This run uses the ASAP7 PDK with modified .lib files. The gates' delay, capacitance and power values were changed, so the results differ from those of the original ASAP7. The other PDK files (.lef, .gds, wire RC) are unchanged.

$ cat src/rtl/axi_defines.sv
// axi_defines: AXI4-lite bus widths and response codes shared by fabric initiators and slaves.
package axi_defines;
  localparam int AXI_ADDR_WIDTH = 32;
  localparam int AXI_DATA_WIDTH = 32;
  localparam int AXI_STRB_WIDTH = AXI_DATA_WIDTH / 8;
  localparam logic [1:0] AXI_RESP_OKAY   = 2'b00;
  localparam logic [1:0] AXI_RESP_EXOKAY = 2'b01;
  localparam logic [1:0] AXI_RESP_SLVERR = 2'b10;
  localparam logic [1:0] AXI_RESP_DECERR = 2'b11;
  function automatic logic resp_is_err(input logic [1:0] resp);
    return resp == AXI_RESP_SLVERR || resp == AXI_RESP_DECERR;
  endfunction
endpackage

$ cat src/rtl/axi_lite_master.sv
// axi_lite_master: single-outstanding AXI4-lite initiator bridging the core load/store request port.
module axi_lite_master
  import axi_defines::*;
#(
  parameter int ADDR_W = AXI_ADDR_WIDTH,
  parameter int DATA_W = AXI_DATA_WIDTH,
  parameter int STRB_W = DATA_W / 8
) (
  input  logic              ACLK,
  input  logic              ARESETn,
  input  logic              req_valid,
  output logic              req_ready,
  input  logic              req_write,
  input  logic [ADDR_W-1:0] req_addr,
  input  logic [DATA_W-1:0] req_wdata,
  input  logic [STRB_W-1:0] req_strb,
  output logic              resp_valid,
  output logic [DATA_W-1:0] resp_rdata,
  output logic              resp_err,
  output logic              AWVALID,
  input  logic              AWREADY,
  output logic [ADDR_W-1:0] AWADDR,
  output logic [2:0]        AWPROT,
  output logic              WVALID,
  input  logic              WREADY,
  output logic [DATA_W-1:0] WDATA,
  output logic [STRB_W-1:0] WSTRB,
  input  logic              BVALID,
  output logic              BREADY,
  input  logic [1:0]        BRESP,
  output logic              ARVALID,
  input  logic              ARREADY,
  output logic [ADDR_W-1:0] ARADDR,
  output logic [2:0]        ARPROT,
  input  logic              RVALID,
  output logic              RREADY,
  input  logic [DATA_W-1:0] RDATA,
  input  logic [1:0]        RRESP
);
  typedef enum logic [2:0] {IDLE, WR_REQ, WR_RESP, RD_REQ, RD_RESP} state_t;
  state_t state, state_nx;
  logic aw_nx, w_nx, b_nx, ar_nx, r_nx, rv_nx, err_nx;
  logic [ADDR_W-1:0] awaddr_nx, araddr_nx;
  logic [DATA_W-1:0] wdata_nx, rdata_nx;
  logic [STRB_W-1:0] wstrb_nx;
  assign req_ready = state == IDLE;
  assign AWPROT = 3'b000;
  assign ARPROT = 3'b000;
  always_comb begin
    state_nx = state;
    aw_nx = AWVALID;
    w_nx = WVALID;
    b_nx = BREADY;
    ar_nx = ARVALID;
    r_nx = RREADY;
    awaddr_nx = AWADDR;
    araddr_nx = ARADDR;
    wdata_nx = WDATA;
    wstrb_nx = WSTRB;
    rv_nx = 1'b0;
    rdata_nx = resp_rdata;
    err_nx = resp_err;
    case (state)
      IDLE: if (req_valid) begin
        wdata_nx = req_wdata;
        wstrb_nx = req_strb;
        if (req_write) begin
          awaddr_nx = req_addr;
          aw_nx = 1'b1;
          w_nx = 1'b1;
          state_nx = WR_REQ;
        end else begin
          araddr_nx = req_addr;
          ar_nx = 1'b1;
          state_nx = RD_REQ;
        end
      end
      // AW and W retire independently; leave once neither is still pending
      WR_REQ: begin
        aw_nx = AWVALID && !AWREADY;
        w_nx = WVALID && !WREADY;
        if (!aw_nx && !w_nx) begin
          b_nx = 1'b1;
          state_nx = WR_RESP;
        end
      end
      WR_RESP: if (BVALID) begin
        b_nx = 1'b0;
        rv_nx = 1'b1;
        err_nx = resp_is_err(BRESP);
        state_nx = IDLE;
      end
      RD_REQ: if (ARREADY) begin
        ar_nx = 1'b0;
        r_nx = 1'b1;
        state_nx = RD_RESP;
      end
      RD_RESP: if (RVALID) begin
        rdata_nx = RDATA;
        err_nx = resp_is_err(RRESP);
        rv_nx = 1'b1;
        r_nx = 1'b0;
        state_nx = IDLE;
      end
      default: state_nx = IDLE;
    endcase
  end
  always_ff @(posedge ACLK or negedge ARESETn) begin
    if (!ARESETn) begin
      state <= IDLE;
      AWVALID <= 1'b0;
      WVALID <= 1'b0;
      BREADY <= 1'b0;
      ARVALID <= 1'b0;
      RREADY <= 1'b0;
      AWADDR <= '0;
      ARADDR <= '0;
      WDATA <= '0;
      WSTRB <= '0;
      resp_valid <= 1'b0;
      resp_rdata <= '0;
      resp_err <= 1'b0;
    end else begin
      state <= state_nx;
      AWVALID <= aw_nx;
      WVALID <= w_nx;
      BREADY <= b_nx;
      ARVALID <= ar_nx;
      RREADY <= r_nx;
      AWADDR <= awaddr_nx;
      ARADDR <= araddr_nx;
      WDATA <= wdata_nx;
      WSTRB <= wstrb_nx;
      resp_valid <= rv_nx;
      resp_rdata <= rdata_nx;
      resp_err <= err_nx;
    end
  end
endmodule

$ cat config.mk
export PLATFORM = asap7
export DESIGN_NAME = axi_lite_master
export DESIGN_NICKNAME = d
export VERILOG_FILES = /design/src/rtl/axi_defines.sv /design/src/rtl/axi_lite_master.sv
export SDC_FILE = /design/constraint.sdc
export NUM_CORES = 1
export LEC_CHECK = 0
export BUFFER_PORTS_ARGS = -buffer_cell BUFx3_ASAP7_75t_R
export CORE_MARGIN = 3
export CORE_UTILIZATION = 44
export CORNER = WC
export DETAILED_ROUTE_END_ITERATION = 10
export PLACE_DENSITY = 0.73
export SLEW_MARGIN = 20
export SYNTH_ARGS = -nofsm -noshare
export SYNTH_HDL_FRONTEND = slang
export SYNTH_SLANG_ARGS = --single-unit
export WC_NLDM_LIB_FILES = /design/modified/asap7sc7p5t_AO_RVT_SS_nldm_211120.lib /design/modified/asap7sc7p5t_INVBUF_RVT_SS_nldm_220122.lib /design/modified/asap7sc7p5t_OA_RVT_SS_nldm_211120.lib /design/modified/asap7sc7p5t_SIMPLE_RVT_SS_nldm_211120.lib /design/modified/asap7sc7p5t_SEQ_RVT_SS_nldm_220123.lib
$ cat constraint.sdc
# times in ps, capacitances in fF
create_clock -name ACLK -period 580 [get_ports ACLK]
set_input_delay 29 -clock ACLK [delete_from_list [all_inputs] [get_ports ACLK]]
set_output_delay 29 -clock ACLK [all_outputs]
set_load 2 [all_outputs]
$ cat asap7_excerpts/config.mk
# Some lines of asap7/config.mk
# A value set with ?= is a default, which the design's own settings replace.
export DONT_USE_CELLS          = *x1p*_ASAP7* *xp*_ASAP7*
export DONT_USE_CELLS          += SDF* ICG*
export IO_PLACER_H             ?= M4
export IO_PLACER_V             ?= M5
export PLACE_DENSITY ?= 0.60
export MIN_ROUTING_LAYER       ?= M2
export MIN_CLK_ROUTING_LAYER   ?= M4
export MAX_ROUTING_LAYER       ?= M7
$ cat asap7_excerpts/tech.lef
# Some lines of asap7/lef/asap7_tech_1x_201209.lef
LAYER M1
  TYPE ROUTING ;
  DIRECTION VERTICAL ;
  PITCH 0.036 ;
  WIDTH 0.018 ;
END M1
LAYER M2
  TYPE ROUTING ;
  DIRECTION HORIZONTAL ;
  WIDTH 0.018 ;
  PITCH 0.045 0.036 ;
END M2
LAYER M3
  TYPE ROUTING ;
  DIRECTION VERTICAL ;
  PITCH 0.036 ;
  WIDTH 0.018 ;
END M3
LAYER M4
  TYPE ROUTING ;
  DIRECTION HORIZONTAL ;
  PITCH 0.048 ;
  WIDTH 0.024 ;
END M4
LAYER M5
  TYPE ROUTING ;
  DIRECTION VERTICAL ;
  PITCH 0.048 ;
  WIDTH 0.024 ;
END M5
LAYER M6
  TYPE ROUTING ;
  DIRECTION HORIZONTAL ;
  PITCH 0.064 ;
  WIDTH 0.032 ;
END M6
LAYER M7
  TYPE ROUTING ;
  DIRECTION VERTICAL ;
  PITCH 0.064 ;
  WIDTH 0.032 ;
  TYPE ROUTING ;
  DIRECTION VERTICAL ;
END M7
# Some lines of asap7/lef/asap7sc7p5t_28_R_1x_220121a.lef
SITE asap7sc7p5t
  CLASS CORE ;
  SIZE 0.054 BY 0.270 ;
END asap7sc7p5t
$ cat asap7_excerpts/setRC.tcl
# Some lines of asap7/setRC.tcl
# Resistance in kohm and capacitance in fF, per um of wire. Final timing uses extracted values instead.
set_layer_rc -layer M2 -resistance 4.62311E-02 -capacitance 1.84542E-01
set_layer_rc -layer M3 -resistance 3.63251E-02 -capacitance 1.53955E-01
set_layer_rc -layer M4 -resistance 2.03083E-02 -capacitance 1.89434E-01
set_layer_rc -layer M5 -resistance 1.93005E-02 -capacitance 1.71593E-01
set_layer_rc -layer M6 -resistance 1.18619E-02 -capacitance 1.76146E-01
set_layer_rc -layer M7 -resistance 1.25311E-02 -capacitance 1.47030E-01
set_wire_rc -signal -resistance 3.23151E-02 -capacitance 1.73323E-01
set_wire_rc -clock -resistance 5.13971E-02 -capacitance 1.44549E-01
$ cat asap7_excerpts/modified/cells.lib
/* modified .lib (not the original values) */
/* An excerpt, not the whole library; the values are the modified ones that the flow read. It holds,
   for a selection of cell families, the type with the most instances after synthesis of the first
   run. It also covers part of the worst setup path after layout of the first run. Some of that
   path's arcs have their delay table, with only the index points near the path's slews and loads.
   Of an arc's conditions, only those that set its delay on the path are kept. Further tables are
   examples, with their first few index points only. Units and nominal conditions, the same in each
   file, are given once. Other cells, attributes and tables are omitted. */
/* /design/modified/asap7sc7p5t_AO_RVT_SS_nldm_211120.lib (modified) */
library (asap7sc7p5t_AO_RVT_SS_nldm_211120) {
  delay_model : table_lookup;
  capacitive_load_unit (1,ff);
  leakage_power_unit : "1pW";
  time_unit : "1ps";
  voltage_unit : "1V";
  input_threshold_pct_fall : 50;
  input_threshold_pct_rise : 50;
  nom_voltage : 0.63;
  output_threshold_pct_fall : 50;
  output_threshold_pct_rise : 50;
  slew_lower_threshold_pct_fall : 10;
  slew_lower_threshold_pct_rise : 10;
  slew_upper_threshold_pct_fall : 90;
  slew_upper_threshold_pct_rise : 90;
  lu_table_template (delay_template_7x7_x1) {
    variable_1 : input_net_transition;
    variable_2 : total_output_net_capacitance;
  }
  power_lut_template (power_template_7x7_x1) {
    variable_1 : input_transition_time;
    variable_2 : total_output_net_capacitance;
  }
  cell (AO21x1_ASAP7_75t_R) {
    area : 0.08748;
    leakage_power () {
      value : 1659.39;
    }
    pin (Y) {
      direction : output;
      function : "(A1 * A2) + (B)";
      max_capacitance : 46.08;
      timing () {
        related_pin : "B";
        timing_sense : positive_unate;
        timing_type : combinational;
        when : "(!A1 * A2)";
        cell_fall (delay_template_7x7_x1) {
          index_1 ("40, 80");
          index_2 ("0.72, 1.44");
          values ( \
            "66.5404, 74.3281", \
            "77.9523, 86.3045" \
          );
        }
      }
      internal_power () {
        related_pin : "B";
        when : "(!A1 * !A2)";
        rise_power (power_template_7x7_x1) {
          index_1 ("5, 10, 20");
          index_2 ("0.72, 1.44");
          values ( \
            "0.0949525, 0.0980674", \
            "0.0922021, 0.0954375", \
            "0.087145, 0.0900077" \
          );
        }
      }
    }
    pin (A1) {
      direction : input;
      capacitance : 0.674003;
      rise_capacitance : 0.674003;
      fall_capacitance : 0.664249;
    }
    pin (A2) {
      direction : input;
      capacitance : 0.69201;
      rise_capacitance : 0.691698;
      fall_capacitance : 0.69201;
    }
    pin (B) {
      direction : input;
      capacitance : 0.693175;
      rise_capacitance : 0.688197;
      fall_capacitance : 0.693175;
    }
  }
}
/* /design/modified/asap7sc7p5t_INVBUF_RVT_SS_nldm_220122.lib (modified) */
library (asap7sc7p5t_INVBUF_RVT_SS_nldm_211120) {
  lu_table_template (delay_template_7x7_x1) {
    variable_1 : input_net_transition;
    variable_2 : total_output_net_capacitance;
  }
  cell (BUFx12_ASAP7_75t_R) {
    area : 0.23328;
    pin (Y) {
      direction : output;
      function : "A";
      max_capacitance : 368.64;
      timing () {
        related_pin : "A";
        timing_sense : positive_unate;
        timing_type : combinational;
        cell_rise (delay_template_7x7_x1) {
          index_1 ("40, 80");
          index_2 ("46.08, 92.16, 184.32");
          values ( \
            "73.5266, 101.503, 156.509", \
            "87.6235, 115.366, 170.346" \
          );
        }
      }
    }
    pin (A) {
      direction : input;
      capacitance : 1.55819;
      rise_capacitance : 1.55819;
      fall_capacitance : 1.55759;
    }
  }
  cell (BUFx2_ASAP7_75t_R) {
    area : 0.0729;
    pin (Y) {
      direction : output;
      function : "A";
      max_capacitance : 92.16;
      timing () {
        related_pin : "A";
        timing_sense : positive_unate;
        timing_type : combinational;
        cell_rise (delay_template_7x7_x1) {
          index_1 ("20, 40, 80");
          index_2 ("5.76, 11.52");
          values ( \
            "48.4271, 68.6124", \
            "55.8084, 75.903", \
            "67.1131, 87.3495" \
          );
        }
      }
    }
    pin (A) {
      direction : input;
      capacitance : 0.704035;
      rise_capacitance : 0.704035;
      fall_capacitance : 0.703861;
    }
  }
  cell (BUFx3_ASAP7_75t_R) {
    area : 0.08748;
    leakage_power () {
      value : 5233.37;
    }
    pin (Y) {
      direction : output;
      function : "A";
      max_capacitance : 92.16;
    }
    pin (A) {
      direction : input;
      capacitance : 0.816913;
      rise_capacitance : 0.816842;
      fall_capacitance : 0.816913;
    }
  }
  cell (INVx1_ASAP7_75t_R) {
    area : 0.04374;
    leakage_power () {
      value : 1004.16;
    }
    pin (Y) {
      direction : output;
      function : "!A";
      max_capacitance : 46.08;
      timing () {
        related_pin : "A";
        timing_sense : negative_unate;
        timing_type : combinational;
        cell_rise (delay_template_7x7_x1) {
          index_1 ("5, 10, 20");
          index_2 ("0.72, 1.44, 2.88");
          values ( \
            "15.6989, 23.1048, 37.7283", \
            "18.4947, 25.9517, 40.5919", \
            "24.0318, 31.6455, 46.3186" \
          );
        }
      }
    }
    pin (A) {
      direction : input;
      capacitance : 0.729245;
      rise_capacitance : 0.729245;
      fall_capacitance : 0.728421;
    }
  }
}
/* /design/modified/asap7sc7p5t_OA_RVT_SS_nldm_211120.lib (modified) */
library (asap7sc7p5t_OA_RVT_SS_nldm_211120) {
  lu_table_template (delay_template_7x7_x1) {
    variable_1 : input_net_transition;
    variable_2 : total_output_net_capacitance;
  }
  cell (OA21x2_ASAP7_75t_R) {
    area : 0.10206;
    leakage_power () {
      value : 3718.56;
    }
    pin (Y) {
      direction : output;
      function : "(A1 * B) + (A2 * B)";
      max_capacitance : 92.16;
      timing () {
        related_pin : "A1";
        timing_sense : positive_unate;
        timing_type : combinational;
        cell_rise (delay_template_7x7_x1) {
          index_1 ("5, 10, 20");
          index_2 ("1.44, 2.88");
          values ( \
            "51.0334, 60.8392", \
            "53.621, 63.4402", \
            "59.4554, 69.2278" \
          );
        }
      }
    }
    pin (A1) {
      direction : input;
      capacitance : 0.507875;
      rise_capacitance : 0.503248;
      fall_capacitance : 0.507875;
    }
    pin (A2) {
      direction : input;
      capacitance : 0.537495;
      rise_capacitance : 0.537495;
      fall_capacitance : 0.536724;
    }
    pin (B) {
      direction : input;
      capacitance : 0.526292;
      rise_capacitance : 0.526292;
      fall_capacitance : 0.520292;
    }
  }
}
/* /design/modified/asap7sc7p5t_SIMPLE_RVT_SS_nldm_211120.lib (modified) */
library (asap7sc7p5t_SIMPLE_RVT_SS_nldm_211120) {
  lu_table_template (delay_template_7x7_x1) {
    variable_1 : input_net_transition;
    variable_2 : total_output_net_capacitance;
  }
  power_lut_template (power_template_7x7_x1) {
    variable_1 : input_transition_time;
    variable_2 : total_output_net_capacitance;
  }
  cell (AND2x2_ASAP7_75t_R) {
    area : 0.08748;
    pin (Y) {
      direction : output;
      function : "(A * B)";
      max_capacitance : 92.16;
      timing () {
        related_pin : "A";
        timing_sense : positive_unate;
        timing_type : combinational;
        cell_rise (delay_template_7x7_x1) {
          index_1 ("20, 40, 80");
          index_2 ("1.44, 2.88, 5.76");
          values ( \
            "53.1066, 62.3895, 78.8051", \
            "61.0911, 70.2586, 86.6627", \
            "73.4366, 83.0184, 99.7195" \
          );
        }
      }
    }
    pin (A) {
      direction : input;
      capacitance : 0.58622;
      rise_capacitance : 0.58622;
      fall_capacitance : 0.572672;
    }
    pin (B) {
      direction : input;
      capacitance : 0.642408;
      rise_capacitance : 0.641753;
      fall_capacitance : 0.642408;
    }
  }
  cell (AND3x1_ASAP7_75t_R) {
    area : 0.08748;
    leakage_power () {
      value : 2879.9;
    }
    pin (Y) {
      direction : output;
      function : "(A * B * C)";
      max_capacitance : 46.08;
      timing () {
        related_pin : "C";
        timing_sense : positive_unate;
        timing_type : combinational;
        cell_rise (delay_template_7x7_x1) {
          index_1 ("20, 40, 80");
          index_2 ("1.44, 2.88");
          values ( \
            "71.0587, 87.8564", \
            "77.2878, 94.051", \
            "87.5747, 104.787" \
          );
        }
      }
    }
    pin (A) {
      direction : input;
      capacitance : 0.718755;
      rise_capacitance : 0.71663;
      fall_capacitance : 0.718755;
    }
    pin (B) {
      direction : input;
      capacitance : 0.669584;
      rise_capacitance : 0.669584;
      fall_capacitance : 0.657599;
    }
    pin (C) {
      direction : input;
      capacitance : 0.668549;
      rise_capacitance : 0.668549;
      fall_capacitance : 0.654248;
    }
  }
  cell (NAND2x1_ASAP7_75t_R) {
    area : 0.08748;
    leakage_power () {
      value : 1703.23;
    }
    pin (Y) {
      direction : output;
      function : "(!A) + (!B)";
      max_capacitance : 46.08;
      timing () {
        related_pin : "A";
        timing_sense : negative_unate;
        timing_type : combinational;
        cell_rise (delay_template_7x7_x1) {
          index_1 ("5, 10, 20");
          index_2 ("0.72, 1.44, 2.88");
          values ( \
            "16.7568, 22.0701, 32.4729", \
            "18.5974, 23.9564, 34.4023", \
            "22.5576, 27.8841, 38.3304" \
          );
        }
      }
    }
    pin (A) {
      direction : input;
      capacitance : 0.934148;
      rise_capacitance : 0.934148;
      fall_capacitance : 0.901344;
    }
    pin (B) {
      direction : input;
      capacitance : 0.933688;
      rise_capacitance : 0.933596;
      fall_capacitance : 0.933688;
    }
  }
  cell (NOR2x1_ASAP7_75t_R) {
    area : 0.08748;
    leakage_power () {
      value : 1433.68;
    }
    pin (Y) {
      direction : output;
      function : "(!A * !B)";
      max_capacitance : 46.08;
      timing () {
        related_pin : "B";
        timing_sense : negative_unate;
        timing_type : combinational;
        cell_fall (delay_template_7x7_x1) {
          index_1 ("80, 160, 320");
          index_2 ("0.72, 1.44");
          values ( \
            "42.1198, 53.1833", \
            "58.0424, 73.1332", \
            "81.1556, 101.631" \
          );
        }
      }
      internal_power () {
        related_pin : "B";
        rise_power (power_template_7x7_x1) {
          index_1 ("5, 10, 20");
          index_2 ("0.72, 1.44");
          values ( \
            "0.239944, 0.243436", \
            "0.233511, 0.2377", \
            "0.228321, 0.231729" \
          );
        }
      }
    }
    pin (A) {
      direction : input;
      capacitance : 0.883793;
      rise_capacitance : 0.858306;
      fall_capacitance : 0.883793;
    }
    pin (B) {
      direction : input;
      capacitance : 0.898315;
      rise_capacitance : 0.898315;
      fall_capacitance : 0.896695;
    }
  }
  cell (OR3x1_ASAP7_75t_R) {
    area : 0.08748;
    leakage_power () {
      value : 1610.33;
    }
    pin (Y) {
      direction : output;
      function : "(A) + (B) + (C)";
      max_capacitance : 46.08;
      timing () {
        related_pin : "A";
        timing_sense : positive_unate;
        timing_type : combinational;
        cell_rise (delay_template_7x7_x1) {
          index_1 ("5, 10, 20");
          index_2 ("0.72, 1.44, 2.88");
          values ( \
            "20.9834, 26.2992, 36.4855", \
            "22.8856, 28.2276, 38.4618", \
            "26.6793, 31.9929, 42.1108" \
          );
        }
      }
    }
    pin (A) {
      direction : input;
      capacitance : 0.642539;
      rise_capacitance : 0.642539;
      fall_capacitance : 0.641674;
    }
    pin (B) {
      direction : input;
      capacitance : 0.597757;
      rise_capacitance : 0.590042;
      fall_capacitance : 0.597757;
    }
    pin (C) {
      direction : input;
      capacitance : 0.598366;
      rise_capacitance : 0.587913;
      fall_capacitance : 0.598366;
    }
  }
  cell (TIEHIx1_ASAP7_75t_R) {
    area : 0.04374;
    leakage_power () {
      value : 1.2188;
    }
    pin (H) {
      direction : output;
      function : "1";
    }
  }
}
/* /design/modified/asap7sc7p5t_SEQ_RVT_SS_nldm_220123.lib (modified) */
library (asap7sc7p5t_SEQ_RVT_SS_nldm_220123) {
  lu_table_template (delay_template_7x7) {
    variable_1 : input_net_transition;
    variable_2 : total_output_net_capacitance;
  }
  power_lut_template (passive_power_template_7x1) {
    variable_1 : input_transition_time;
  }
  cell (DFFASRHQNx1_ASAP7_75t_R) {
    area : 0.37908;
    leakage_power () {
      value : 5085.58;
    }
    pin (QN) {
      direction : output;
      function : "IQN";
      max_capacitance : 46.08;
      timing () {
        related_pin : "CLK";
        timing_sense : non_unate;
        timing_type : rising_edge;
        cell_rise (delay_template_7x7) {
          index_1 ("20, 40, 80");
          index_2 ("1.44, 2.88, 5.76");
          values ( \
            "100.711, 115.944, 141.158", \
            "108.533, 123.762, 148.986", \
            "120.849, 136.081, 161.305" \
          );
        }
      }
    }
    pin (CLK) {
      direction : input;
      capacitance : 0.564177;
      rise_capacitance : 0.564177;
      fall_capacitance : 0.563415;
      internal_power () {
        when : "(!D * !RESETN * !SETN * !QN)";
        rise_power (passive_power_template_7x1) {
          index_1 ("5, 10");
          values ( \
            "0.341751, 0.339221" \
          );
        }
      }
    }
    pin (D) {
      direction : input;
      capacitance : 0.686154;
      rise_capacitance : 0.686154;
      fall_capacitance : 0.678201;
    }
    pin (RESETN) {
      direction : input;
      capacitance : 0.915233;
      rise_capacitance : 0.915233;
      fall_capacitance : 0.911386;
    }
    pin (SETN) {
      direction : input;
      capacitance : 1.33433;
      rise_capacitance : 1.33433;
      fall_capacitance : 1.33367;
    }
    ff (IQN,IQNN) {
      clear : "!SETN";
      clocked_on : "CLK";
      next_state : "!D";
      preset : "!RESETN";
    }
  }
}
(results with the modified .lib)
# The excerpt's cells in the synthesized netlist of the first run
# synth_cell_usage
cell_type	count	area_um2
INVx1	146	6.386
DFFASRHQNx1	142	53.829
NOR2x1	133	11.635
AO21x1	113	9.885
BUFx3	11	0.962
BUFx2	10	0.729
NAND2x1	8	0.700
OR3x1	5	0.437
OA21x2	3	0.306
AND3x1	3	0.262
AND2x2	2	0.175
TIEHIx1	1	0.044
types not in the excerpt (17)	58	7.203
total	635	92.554

# Worst setup path after layout of the first run, arc by arc
# Loads are pin plus wire capacitance. Wire resistance can move a delay away from a plain table lookup.
# layout_path_start
path_type	flip-flop to flip-flop
launch_clock_arrival_ps	153.2
# layout_path_arcs
cell_type	arc	edges	input_wire_delay_ps	in_slew_ps	output_load_fF	arc_delay_ps	t_out_ps
DFFASRHQNx1	CLK->QN	rise->rise	0.0	28.0	1.64	106.0	259.1
BUFx2	A->Y	rise->rise	0.1	50.3	8.39	67.5	326.7
AND2x2	A->Y	rise->rise	1.0	73.4	2.13	75.9	403.6
AND3x1	C->Y	rise->rise	0.1	40.5	1.58	79.0	482.7
BUFx12	A->Y	rise->rise	0.1	52.6	59.91	73.2	555.9
NOR2x1	B->Y	rise->fall	25.3	126.3	1.05	57.5	638.7
AO21x1	B->Y	fall->fall	0.1	57.8	1.04	75.1	713.9
# layout_path_end
arrival_time_ps	714.1
t_required_ps	720.4
slack_ps	6.3

(results with the modified .lib)
==> summary.md, run 1 <==
| Metric | Value |
|---|---|
| Status | finished clean |
| CP startpoint | state[0] |
| Total CTS buffers | 17 |
| Async set-or-reset flop fraction in the synthesized netlist | 100% |
| Worst-Margin Slew | 212 ps |
| CP peak stage delay | 106 ps |
| Period utilization | 98.9% |
| PortBufs | 250 |
| Clock root buffer | BUFx4 |
| Remaining DRCs | 0 |
| Startpoint Class | flop |
| Pwr/cell area | 12700 nW/um2 |
| Largest net degree at the start of global routing | 73 |
| Drt wl/cell | 2.02 um |
| Initial Util | 45.6% |
| Worst r2r src | state[0] |
| Vias per inst | 5.54 |
| Syn_area_per_cell | 0.146 um2 |
| Cells after synthesis | 635 |
| Cell Count, Final, Fillers Out | 1493 |
| Fmax | 1740 MHz |
| # rows | 52 |
| Clk sinks | 142 |
| M2 WL | 898 um |
| Tot GR Track Use | 7.89% |
| HP Class | input port to flop |
| WS Path Type | flop to flop |
| Worst flop-to-flop path endpoint | resp_rdata[2] |
| Max-Slew Margin vs Limit | 33.7% |
| Post-synthesis register bit count | 142 |
| Clock transition at path regs | 28 ps |
| Ys Warns | 1 |
| Post-synth cell types | 29 |
| Fin crit period | 574 ps |
| Nets | 1489 |
| CP endpoint kind | flop |
| Critical Path Sink | resp_rdata[2] |
| Ports | 259 |
| Die X | 20.5 um |
| Routability Congestion | 0.534 |
| Cell area after synthesis | 92.6 um2 |
| N_diodes | 0 |
| Critical path's slowest cell | DFFASRHQNx1 |
| Placed cells | 1109 |
| Peak supply drop | 0.00409 V |
| P&R area growth vs syn | 64.8% |
| Via count | 8265 |
| Final setup violation count | 0 |
| DR iter-0 viols | 193 |
| Max cap viols | 0 |
| Static leakage | 2480 nW |
| Antenna-violating nets left | 0 |
| Final HPWL DP | 2000 um |
| Share of post-route cells with drive strength above 1 | 48.8% |
| Max-slew violation count | 0 |
| M3 wire length | 1370 um |
| Worst Path Max Fanout | 65 |
| First-pass DRT Iterations | 4 |
| Die Y | 20.5 um |
| Reg2reg path depth | 6 |
| CP required | 720 ps |
| Ys flop type | DFFASRHQNx1 |
| Core ar. | 203 um2 |
| Register area share after synthesis | 58.2% |
| Vias in the first global route | 7227 |
| Max H-tree Level | 4 |
| Crit path DAT | 714 ps |
| Worst-path cell chain | BUFx2 -> AND2x2 -> AND3x1 -> BUFx12 -> NOR2x1 -> AO21x1 |
| Worst skew pair latency | 153 ps |
| Postcts setup bufs | 0 |
| Total wire length | 3020 um |
| Fin Clk Skew | 9.35 ps |
| M4 wire len | 531 um |
| First-pass GRT wire length | 4080 um |
| Worst reg-to-reg setup slack | 6 ps |
| Final Hold Slack | 7.82 ps |
| CTS Buffer Depth | 2 |
| CTS tree | done |
| Final Hold Fails | 0 |
| Die area | 420 um2 |
| Gr ovfl total | 0 |
## sequential cells by signal (all words and copies together), names as in the netlist
register and flops:
ARADDR 32, ARVALID 1, AWADDR 32, AWVALID 1
BREADY 1, RREADY 1, WDATA 32, WSTRB 4
WVALID 1, resp_err 1, resp_rdata 32, resp_valid 1
state 3
## report_power, final
group,switching (W),internal (W)
clock network,0.000117,0.000194
logic,0.000350,0.000551
registers,0.0000874,0.000633
## synthesized netlist by cell type, types with 3 or more instances
cell | instances | area, um2
NAND2x1 | 8 | 0.700
AO21x2 | 23 | 2.35
AND3x1 | 3 | 0.262
OA21x2 | 3 | 0.306
BUFx3 | 11 | 0.962
BUFx4f | 3 | 0.350
BUFx5 | 6 | 0.700
DFFASRHQNx1 | 142 | 53.8
INVx1 | 146 | 6.39
OR3x1 | 5 | 0.437
BUFx6f | 3 | 0.437
AOI21x1 | 5 | 0.583
BUFx12f | 5 | 1.31
BUFx2 | 10 | 0.729
NOR2x1 | 133 | 11.6
AO21x1 | 113 | 9.89
## worst max-delay path, delay by kind of cell, from the launching register on
kind / cells / cell delay, ps
and+or+nand+nor: 3 / 212
AOI/OAI and AO/OA: 1 / 75
buffers and inverters: 2 / 141
DFF: 1 / 106
## cell type report
cell class | count | area [um2]
Fill cell | 905 | 50.7
Inverter | 147 | 6.44
Tap cell | 104 | 3.03
Clock buffer | 22 | 4.10
Timing Repair Buffer | 614 | 49.7
Multi-Input combinational cell | 306 | 27.7
Sequential cell | 142 | 53.8
Clock inverter | 10 | 1.15
Tie cell | 148 | 6.47
## routing by layer
metal / up-vias / track usage (%) / part of all wire, %
M1: 3234 / - / -
M2: 4278 / 14.4 / 30
M3: 604 / 14.1 / 45
M4: 149 / 7.03 / 18
M5: 0 / 3.80 / 7.3
M6: 0 / 0 / 0
M7: - / 0 / 0
## kinds of logic (layout without fill, tap and decap cells)
kind of cell	Yosys count	count (layout)	synth area share, %
other cells	2	148	0.0945
buf+inv	185	793	11.8
flops	142	142	58.2
simple gates	157	157	15.0
compound gates	149	149	14.9
## worst min path at each step
stage	end	startpoint	depth (start not counted)
2_1_floorplan	ARADDR[0]	ARESETn	0
3_3_place_gp	ARADDR[16]	ARESETn	1
3_5_place_dp	ARADDR[16]	ARESETn	1
4_1_cts	AWADDR[17]	req_addr[17]	2
5_1_grt	resp_rdata[13]	RDATA[13]	5
6_report	RREADY	ARREADY	5
## what timing repair did
| action | 4_1_cts | 5_1_grt |
|---|---|---|
| hold endpoints to repair | 202 | 87 |
| hold buffers | 231 | 119 |
| endpoints found under the setup margin | 0 | 17 |
## through the flow
step | setup TNS (ps) | utilization (%) | power, W | instance area (um2) | worst slack (ps)
after detailed placement | 0 | 59.5 | 0.00148 | 121 | 26.3
after floorplan | 0 | - | 0.00117 | 98.9 | 63.3
after CTS | 0 | 70.4 | 0.00189 | 143 | 4.69
after global routing | -7.26 | 75.1 | 0.00199 | 153 | -2.73
final | 0 | 75.1 | 0.00193 | 153 | 6.34
after global placement | 0 | 59.5 | 0.00148 | 121 | 39.1
## placed cells by master (no fill, tap or decap), types with 2 or more instances in the layout
cell | netlist | layout
INVx4 | 0 | 5
BUFx8 | 0 | 3
OA21x2 | 3 | 3
INVx5 | 0 | 2
TIEHIx1 | 1 | 142
BUFx10 | 0 | 20
NAND2x1 | 8 | 8
TIELOx1 | 1 | 6
NOR2x1 | 133 | 133
BUFx2 | 10 | 356
AND2x2 | 2 | 2
AO21x1 | 113 | 113
BUFx5 | 6 | 2
BUFx16f | 0 | 2
OR3x1 | 5 | 5
BUFx3 | 11 | 249
AND3x1 | 3 | 3
INVx1 | 146 | 146
OR4x1 | 2 | 2
AOI21x1 | 5 | 5
BUFx6f | 3 | 2
AO21x2 | 23 | 23
DFFASRHQNx1 | 142 | 142
Note: power is estimated with default switching activity, not from simulation.
==> inputs of run 2 (changes only) <==
CELL_PAD_IN_SITES_DETAIL_PLACEMENT = 0   (was not set)
CELL_PAD_IN_SITES_GLOBAL_PLACEMENT = 1   (was not set)
CORE_UTILIZATION = 40   (was 44)
PLACE_DENSITY = 0.83   (was 0.73)
SLEW_MARGIN = 15   (was 20)
(results with the modified .lib)
==> summary.md, run 2 (synthesis results as in run 1) <==
| Metric | Value |
|---|---|
| Busiest metal layer after global routing | M2 |
| Crit path DAT | 709 ps (-5 ps) |
| Sw frac | 28.8% (+0.13 points) |
| Worst-path cell chain | AND4x2 -> AND2x6 -> BUFx3 -> NOR2x1 -> AO21x1 -> BUFx2 |
| PortBufs | 250 (unchanged) |
| Nets | 1487 (-0.13%) |
| Antenna-violating nets left | 0 (unchanged) |
| WS Path Type | flop to flop |
| Fmax | 1770 MHz (+1.3%) |
| First-pass GRT wire length | 4040 um (-1.0%) |
| Drt wl/cell | 1.95 um (-3.5%) |
| Worst Path Max Fanout | 11 (-83%) |
| GR Util M3 | 12.2% (-1.9 points) |
| Core ar. | 225 um2 (+11%) |
| Routability Congestion | 0.546 (+2.1%) |
| HP Class | input port to flop |
| Initial Util | 41.1% (-4.5 points) |
| Max cap viols | 0 (unchanged) |
| Startpoint Class | flop |
| Max-Slew Margin vs Limit | 27.3% (-6.4 points) |
| RSZ-0062 raised after global routing | true |
| Worst reg-to-reg setup slack | 14 ps (+8 ps) |
| # rows | 55 (+5.8%) |
| Seq pwr share | 38.6% (+1.3 points) |
| N_diodes | 0 (unchanged) |
| Total CTS buffers | 17 (unchanged) |
| Worst flop-to-flop path endpoint | ARADDR[0] |
| Placed cells | 1117 (+0.72%) |
| Final Hold Fails | 0 (unchanged) |
| M2 WL | 948 um (+5.6%) |
| Die area | 450 um2 (+7.0%) |
| Fin crit period | 566 ps (-7.51 ps) |
| Via count | 8184 (-0.98%) |
| Post-layout util | 67.7% (-7.4 points) |
| Remaining DRCs | 0 (unchanged) |
| Status | finished clean |
| CTS tree | done |
| Worst skew pair latency | 153 ps (about the same) |
| Total wire length | 2920 um (-3.3%) |
| CP peak stage delay | 129 ps (+23 ps) |
| Final HPWL DP | 2030 um (+1.6%) |
| Clock network power share | 15.8% (-0.3 points) |
| Internal Pwr Total | 0.00132 W (-3.9%) |
| Vias in the first global route | 7144 (-1.1%) |
| Share of post-route cells with drive strength above 1 | 48.8% (about the same) |
| Die X | 21.2 um (+3.5%) |
| First-pass DRT Iterations | 4 (unchanged) |
| Clock root buffer | BUFx4 |
| Place WS | 28.5 ps (+2.20 ps) |
| CP required | 722 ps (+2 ps) |
| CP endpoint kind | flop |
| Most frequent cells in the layout | BUFx2, BUFx3, INVx1, DFFASRHQNx1, TIEHIx1 |
| Hold Path Depth | 6 (+1) |
| Fin worst setup slack | 13.9 ps (+7.51 ps) |
| Fin Clk Skew | 9.28 ps (-0.0670 ps) |
| Total power | 0.00186 W (-3.7%) |
| M4 wire len | 489 um (-7.9%) |
| Switch Pwr | 0.000536 W (-3.3%) |
| Die Y | 21.2 um (+3.5%) |
| Max-slew violation count | 0 (unchanged) |
| Period utilization | 97.6% (-1.3 points) |
| Hold Startpoint | req_wdata[25] |
| Critical path's slowest cell | AND4x2 |
| Min-Delay Endpoint | WDATA[25] |
| M2 usage | 13.5% (-0.90 points) |
| Reg2reg path depth | 6 (unchanged) |
| Worst-Margin Slew | 233 ps (+20.3 ps) |
| M3 wire length | 1270 um (-7.2%) |
| Clock transition at path regs | 28 ps (about the same) |
| Commonest non-fill, non-tap cell in the layout | BUFx2 |
| Static leakage | 2460 nW (-0.66%) |
| Postcts setup bufs | 0 (unchanged) |
| Tot GR Track Use | 7.13% (-0.76 points) |
| Vias per inst | 5.47 (-1.2%) |
| CTS Buffer Depth | 2 (unchanged) |
| Final setup violation count | 0 (unchanged) |
| Cell Count, Final, Fillers Out | 1496 (+0.20%) |
| Pwr/cell area | 12200 nW/um2 (-3.7%) |
| Logic pwr share | 45.6% (-1.0 points) |
| Max H-tree Level | 4 (unchanged) |
| Peak supply drop | 0.00398 V (-2.7%) |
| Ports | 259 (unchanged) |
| Clk sinks | 142 (unchanged) |
| P&R area growth vs syn | 64.8% (unchanged) |
| Worst r2r src | state[0] |
| Gr ovfl total | 0 (unchanged) |
| M4 Track Usage GR | 6.19% (-0.84 points) |
| DR iter-0 viols | 174 (-9.8%) |
| Largest net degree at the start of global routing | 89 (+22%) |
## run 2: cell types whose count changed in the layout (fill, tap and decap cells not counted), sizes merged
cell	previous run	this run
BUF	636	631
INV	156	158
## run 2: layout make-up
type	count	area (um2)
clock buffer	19	3.65
clock inverter	12	1.27
fill	1145	72.8
inverter	147	6.44
multi-input combinational	306	27.7
sequential	142	53.8
tap	110	3.21
tie	148	6.47
timing repair buffer	612	49.9
## run 2: power groups by stage
stage               combinational [W]  clock, W  sequential [W]
floorplan                    0.000455         0        0.000716
global placement             0.000753         0        0.000726
detailed placement           0.000758         0        0.000725
CTS                          0.000829  0.000298        0.000718
global route                 0.000887  0.000305        0.000725
finish                       0.000848  0.000294        0.000719
## run 2: how the worst max path moves through the flow
stage | from | end | slack, ps | cells past startpoint
after detailed placement | state[1] | resp_rdata[6] | 28 | 6
final | state[0] | ARADDR[0] | 14 | 6
after global placement | state[1] | resp_rdata[12] | 34 | 6
after CTS | state[0] | WDATA[18] | 4 | 5
after global routing | state[0] | ARADDR[0] | -4 | 6
after floorplan | state[0] | ARVALID | 63 | 6
## run 2: repair_timing
| action | in CTS | in global routing |
|---|---|---|
| endpoints found under the setup margin | 0 | 28 |
| hold buffers | 231 | 114 |
| endpoints found under the hold margin | 226 | 100 |
## run 2: metal layers
| layer | up-vias | share of wire (%) |
|---|---|---|
| M7 | - | 0 |
| M6 | 0 | 0 |
| M5 | 0 | 7.2 |
| M4 | 154 | 17 |
| M3 | 557 | 43 |
| M2 | 4244 | 32 |
| M1 | 3229 | - |
## run 2: metrics by stage
step,TNS [ps],hold slack [ps],area [um2]
after floorplan,0,-2.92,98.9
after global placement,0,74.7,121
after detailed placement,0,75.5,121
after CTS,0,-76.1,143
after global routing,-12.0,1.15,153
final,0,7.84,153
## run 2: critical path, delay by kind of cell, from the launching register on
kind	cells	cell delay, ps
and+or+nand+nor	3	267
AOI/OAI and AO/OA	1	68
buffers and inverters	2	101
DFF	1	115
==> inputs of run 3 (changes only) <==
ABC_AREA = 1   (was not set)
(results with the modified .lib)
==> summary.md, run 3 <==
| Metric | Value |
|---|---|
| Peak supply drop | 0.00427 V (+7.4%) |
| Crit path DAT | 674 ps (-34 ps) |
| Worst-path cell chain | NAND3x2 -> NOR2x2 -> NAND2x2 -> BUFx24 -> OA21x2 -> BUFx2 |
| Clock transition at path regs | 30 ps (about the same) |
| Register area share after synthesis | 57.2% (-0.95 points) |
| First-pass GRT wire length | 4130 um (+2.4%) |
| Seq pwr share | 36.2% (-2.4 points) |
| Most frequent cells in the layout | BUFx2, BUFx3, INVx1, DFFASRHQNx1, TIEHIx1 |
| Startpoint Class | flop |
| Async set-or-reset flop fraction in the synthesized netlist | 100% (unchanged) |
| Fin crit period | 558 ps (-8.57 ps) |
| PortBufs | 250 (unchanged) |
| Status | finished clean |
| Final Hold Fails | 0 (unchanged) |
| Cell area after synthesis | 94.1 um2 (+1.7%) |
| Total CTS buffers | 17 (unchanged) |
| Fill cells | 1212 (+5.9%) |
| DR iter-0 viols | 158 (-9.2%) |
| CP endpoint kind | flop |
| Pwr/cell area | 12800 nW/um2 (+5.1%) |
| Final HPWL DP | 2040 um (+0.25%) |
| Vias per inst | 5.36 (-2.0%) |
| WS Path Type | flop to flop |
| First-pass DRT Iterations | 4 (unchanged) |
| Vias in the first global route | 7314 (+2.4%) |
| Top-area cell type share of the netlist area | 57.2% (-0.95 points) |
| Max-slew violation count | 0 (unchanged) |
| Fin worst setup slack | 22.4 ps (+8.57 ps) |
| Share of post-route cells with drive strength above 1 | 54.7% (+5.9 points) |
| Routability Congestion | 0.531 (-2.7%) |
| CP peak stage delay | 141 ps (+12 ps) |
| Fin Clk Skew | 9.81 ps (+0.530 ps) |
| P&R area growth vs syn | 65.5% |
| Via count | 8131 (-0.65%) |
| Initial Util | 41.5% (+0.38 points) |
| Gr ovfl total | 0 (unchanged) |
| Ys Warns | 1 (unchanged) |
| Worst Path Max Fanout | 64 (+53) |
| Count leader, synth | INVx1 |
| Synth area leaders | DFFASRHQNx1, OA21x2, NAND2x1 |
| RSZ-0062 raised after global routing | false |
| CP required | 697 ps (-26 ps) |
| Clock root buffer | BUFx4 |
| Die X | 21.3 um (+0.59%) |
| Final setup violation count | 0 (unchanged) |
| Cell taking the most area after synthesis | DFFASRHQNx1 |
| CTS Buffer Depth | 2 (unchanged) |
| Total power | 0.00200 W (+7.3%) |
| Reg2reg path depth | 6 (unchanged) |
| Post-synthesis register bit count | 142 (unchanged) |
| Ys flop type | DFFASRHQNx1 |
| Die area | 455 um2 (+1.2%) |
| N_diodes | 0 (unchanged) |
| Cell Count, Final, Fillers Out | 1517 (+1.4%) |
| Critical path's slowest cell | DFFASRHQNx1 |
| Total wire length | 2900 um (-0.55%) |
| Period utilization | 96.1% (-1.5 points) |
| Post-layout util | 68.6% (+0.94 points) |
| Die Y | 21.3 um (+0.59%) |
| Worst r2r src | state[1] |
| Worst reg-to-reg setup slack | 22 ps (+9 ps) |
| Sw frac | 27.4% (-1.4 points) |
| Clock network power share | 15.1% (-0.7 points) |
| Switch Pwr | 0.000547 W (+2.1%) |
| Antenna-violating nets left | 0 (unchanged) |
| Hold Path Depth | 5 (-1) |
| Min-Delay Endpoint | resp_valid |
| Clk sinks | 142 (unchanged) |
| Commonest non-fill, non-tap cell in the layout | BUFx2 |
| Max-Slew Margin vs Limit | 32.1% (+4.8 points) |
| Max H-tree Level | 4 (unchanged) |
| Hold Startpoint | BVALID |
| Place WS | 46.3 ps (+17.9 ps) |
| Max cap viols | 0 (unchanged) |
| Top cells by count, synth | INVx1, DFFASRHQNx1, NAND2x1 |
| Worst flop-to-flop path endpoint | ARADDR[20] |
| Internal Pwr Total | 0.00145 W (+9.4%) |
| Remaining DRCs | 0 (unchanged) |
| CTS tree | done |
| Largest net degree at the start of global routing | 80 (-10%) |
| Placed cells | 1125 (+0.72%) |
| Nets | 1507 (+1.3%) |
| Core ar. | 227 um2 (+0.71%) |
| Drt wl/cell | 1.91 um (-1.9%) |
| Cells after synthesis | 643 (+1.3%) |
| Static leakage | 2610 nW (+6.1%) |
| Fmax | 1790 MHz (+1.5%) |
| HP Class | input port to flop |
| Worst-Margin Slew | 217 ps (-15.3 ps) |
| # rows | 55 (unchanged) |
| Ports | 259 (unchanged) |
| Tot GR Track Use | 7.30% (+0.18 points) |
| Post-synth cell types | 24 (-17%) |
| Setup TNS | 0 ps (unchanged) |
| Syn_area_per_cell | 0.146 um2 (+0.39%) |
| Logic pwr share | 48.7% (+3.1 points) |
| Worst skew pair latency | 153 ps (about the same) |
[run 3: per-layer routing]
layer	up-vias	GRT usage (%)	wire length (um)
M1	3259	-	-
M2	4185	13.3	925
M3	508	13.7	1330
M4	177	5.26	409
M5	2	3.97	236
M6	0	0	0
M7	-	0	0
[run 3: worst max path at each step]
| stage | start | endpoint | slack [ps] |
|---|---|---|---|
| after global routing | state[1] | ARADDR[20] | 13 |
| after floorplan | state[2] | state[1] | 43 |
| after detailed placement | state[0] | resp_rdata[10] | 46 |
| after CTS | state[0] | resp_rdata[0] | 7 |
| final | state[1] | ARADDR[20] | 22 |
| after global placement | state[0] | resp_rdata[12] | 51 |
[run 3: per-stage QoR]
stage,area (um2),hold WS [ps]
floorplan,100,-2.92
detailed placement,124,72.4
global placement,124,73.4
finish,156,6.40
CTS,146,-73.3
global route,156,1.42
[run 3: cell type report]
cell class | instances | area, um2 | share of cell area, %
Clock buffer | 21 | 3.89 | 2.50
Sequential cell | 142 | 53.8 | 34.6
Clock inverter | 11 | 1.21 | 0.777
Timing Repair Buffer | 620 | 50.3 | 32.3
Tie cell | 148 | 6.47 | 4.16
Tap cell | 110 | 3.21 | 2.06
Multi-Input combinational cell | 314 | 30.2 | 19.4
Inverter | 151 | 6.68 | 4.29
[run 3: kinds of logic after synthesis]
logic type / Yosys count / synth area share [%]
buffers and inverters: 185 / 10.6
and+or+nand+nor: 170 / 16.9
AOI/OAI and AO/OA: 144 / 15.1
DFF: 142 / 57.2
other: 2 / 0.0930
[run 3: worst max-delay path: cells and delay by family, from the launching register on]
family | cells | cell delay, ps
buf+inv | 2 | 94
compound gates | 1 | 91
flops | 1 | 141
simple gates | 3 | 166
[run 3: repair_timing]
action | CTS | global route
endpoints found under the hold margin | 221 | 63
setup buffers | 0 | 6
hold buffers | 234 | 120
setup endpoints to repair | 0 | 35
[run 3: power by group through the flow]
| stage | clock network (W) | logic (W) | registers, W |
|---|---|---|---|
| finish | 0.000302 | 0.000974 | 0.000723 |
| CTS | 0.000305 | 0.000920 | 0.000725 |
| global route | 0.000313 | 0.00102 | 0.000730 |
| detailed placement | 0 | 0.000799 | 0.000733 |
| floorplan | 0 | 0.000493 | 0.000726 |
| global placement | 0 | 0.000796 | 0.000732 |
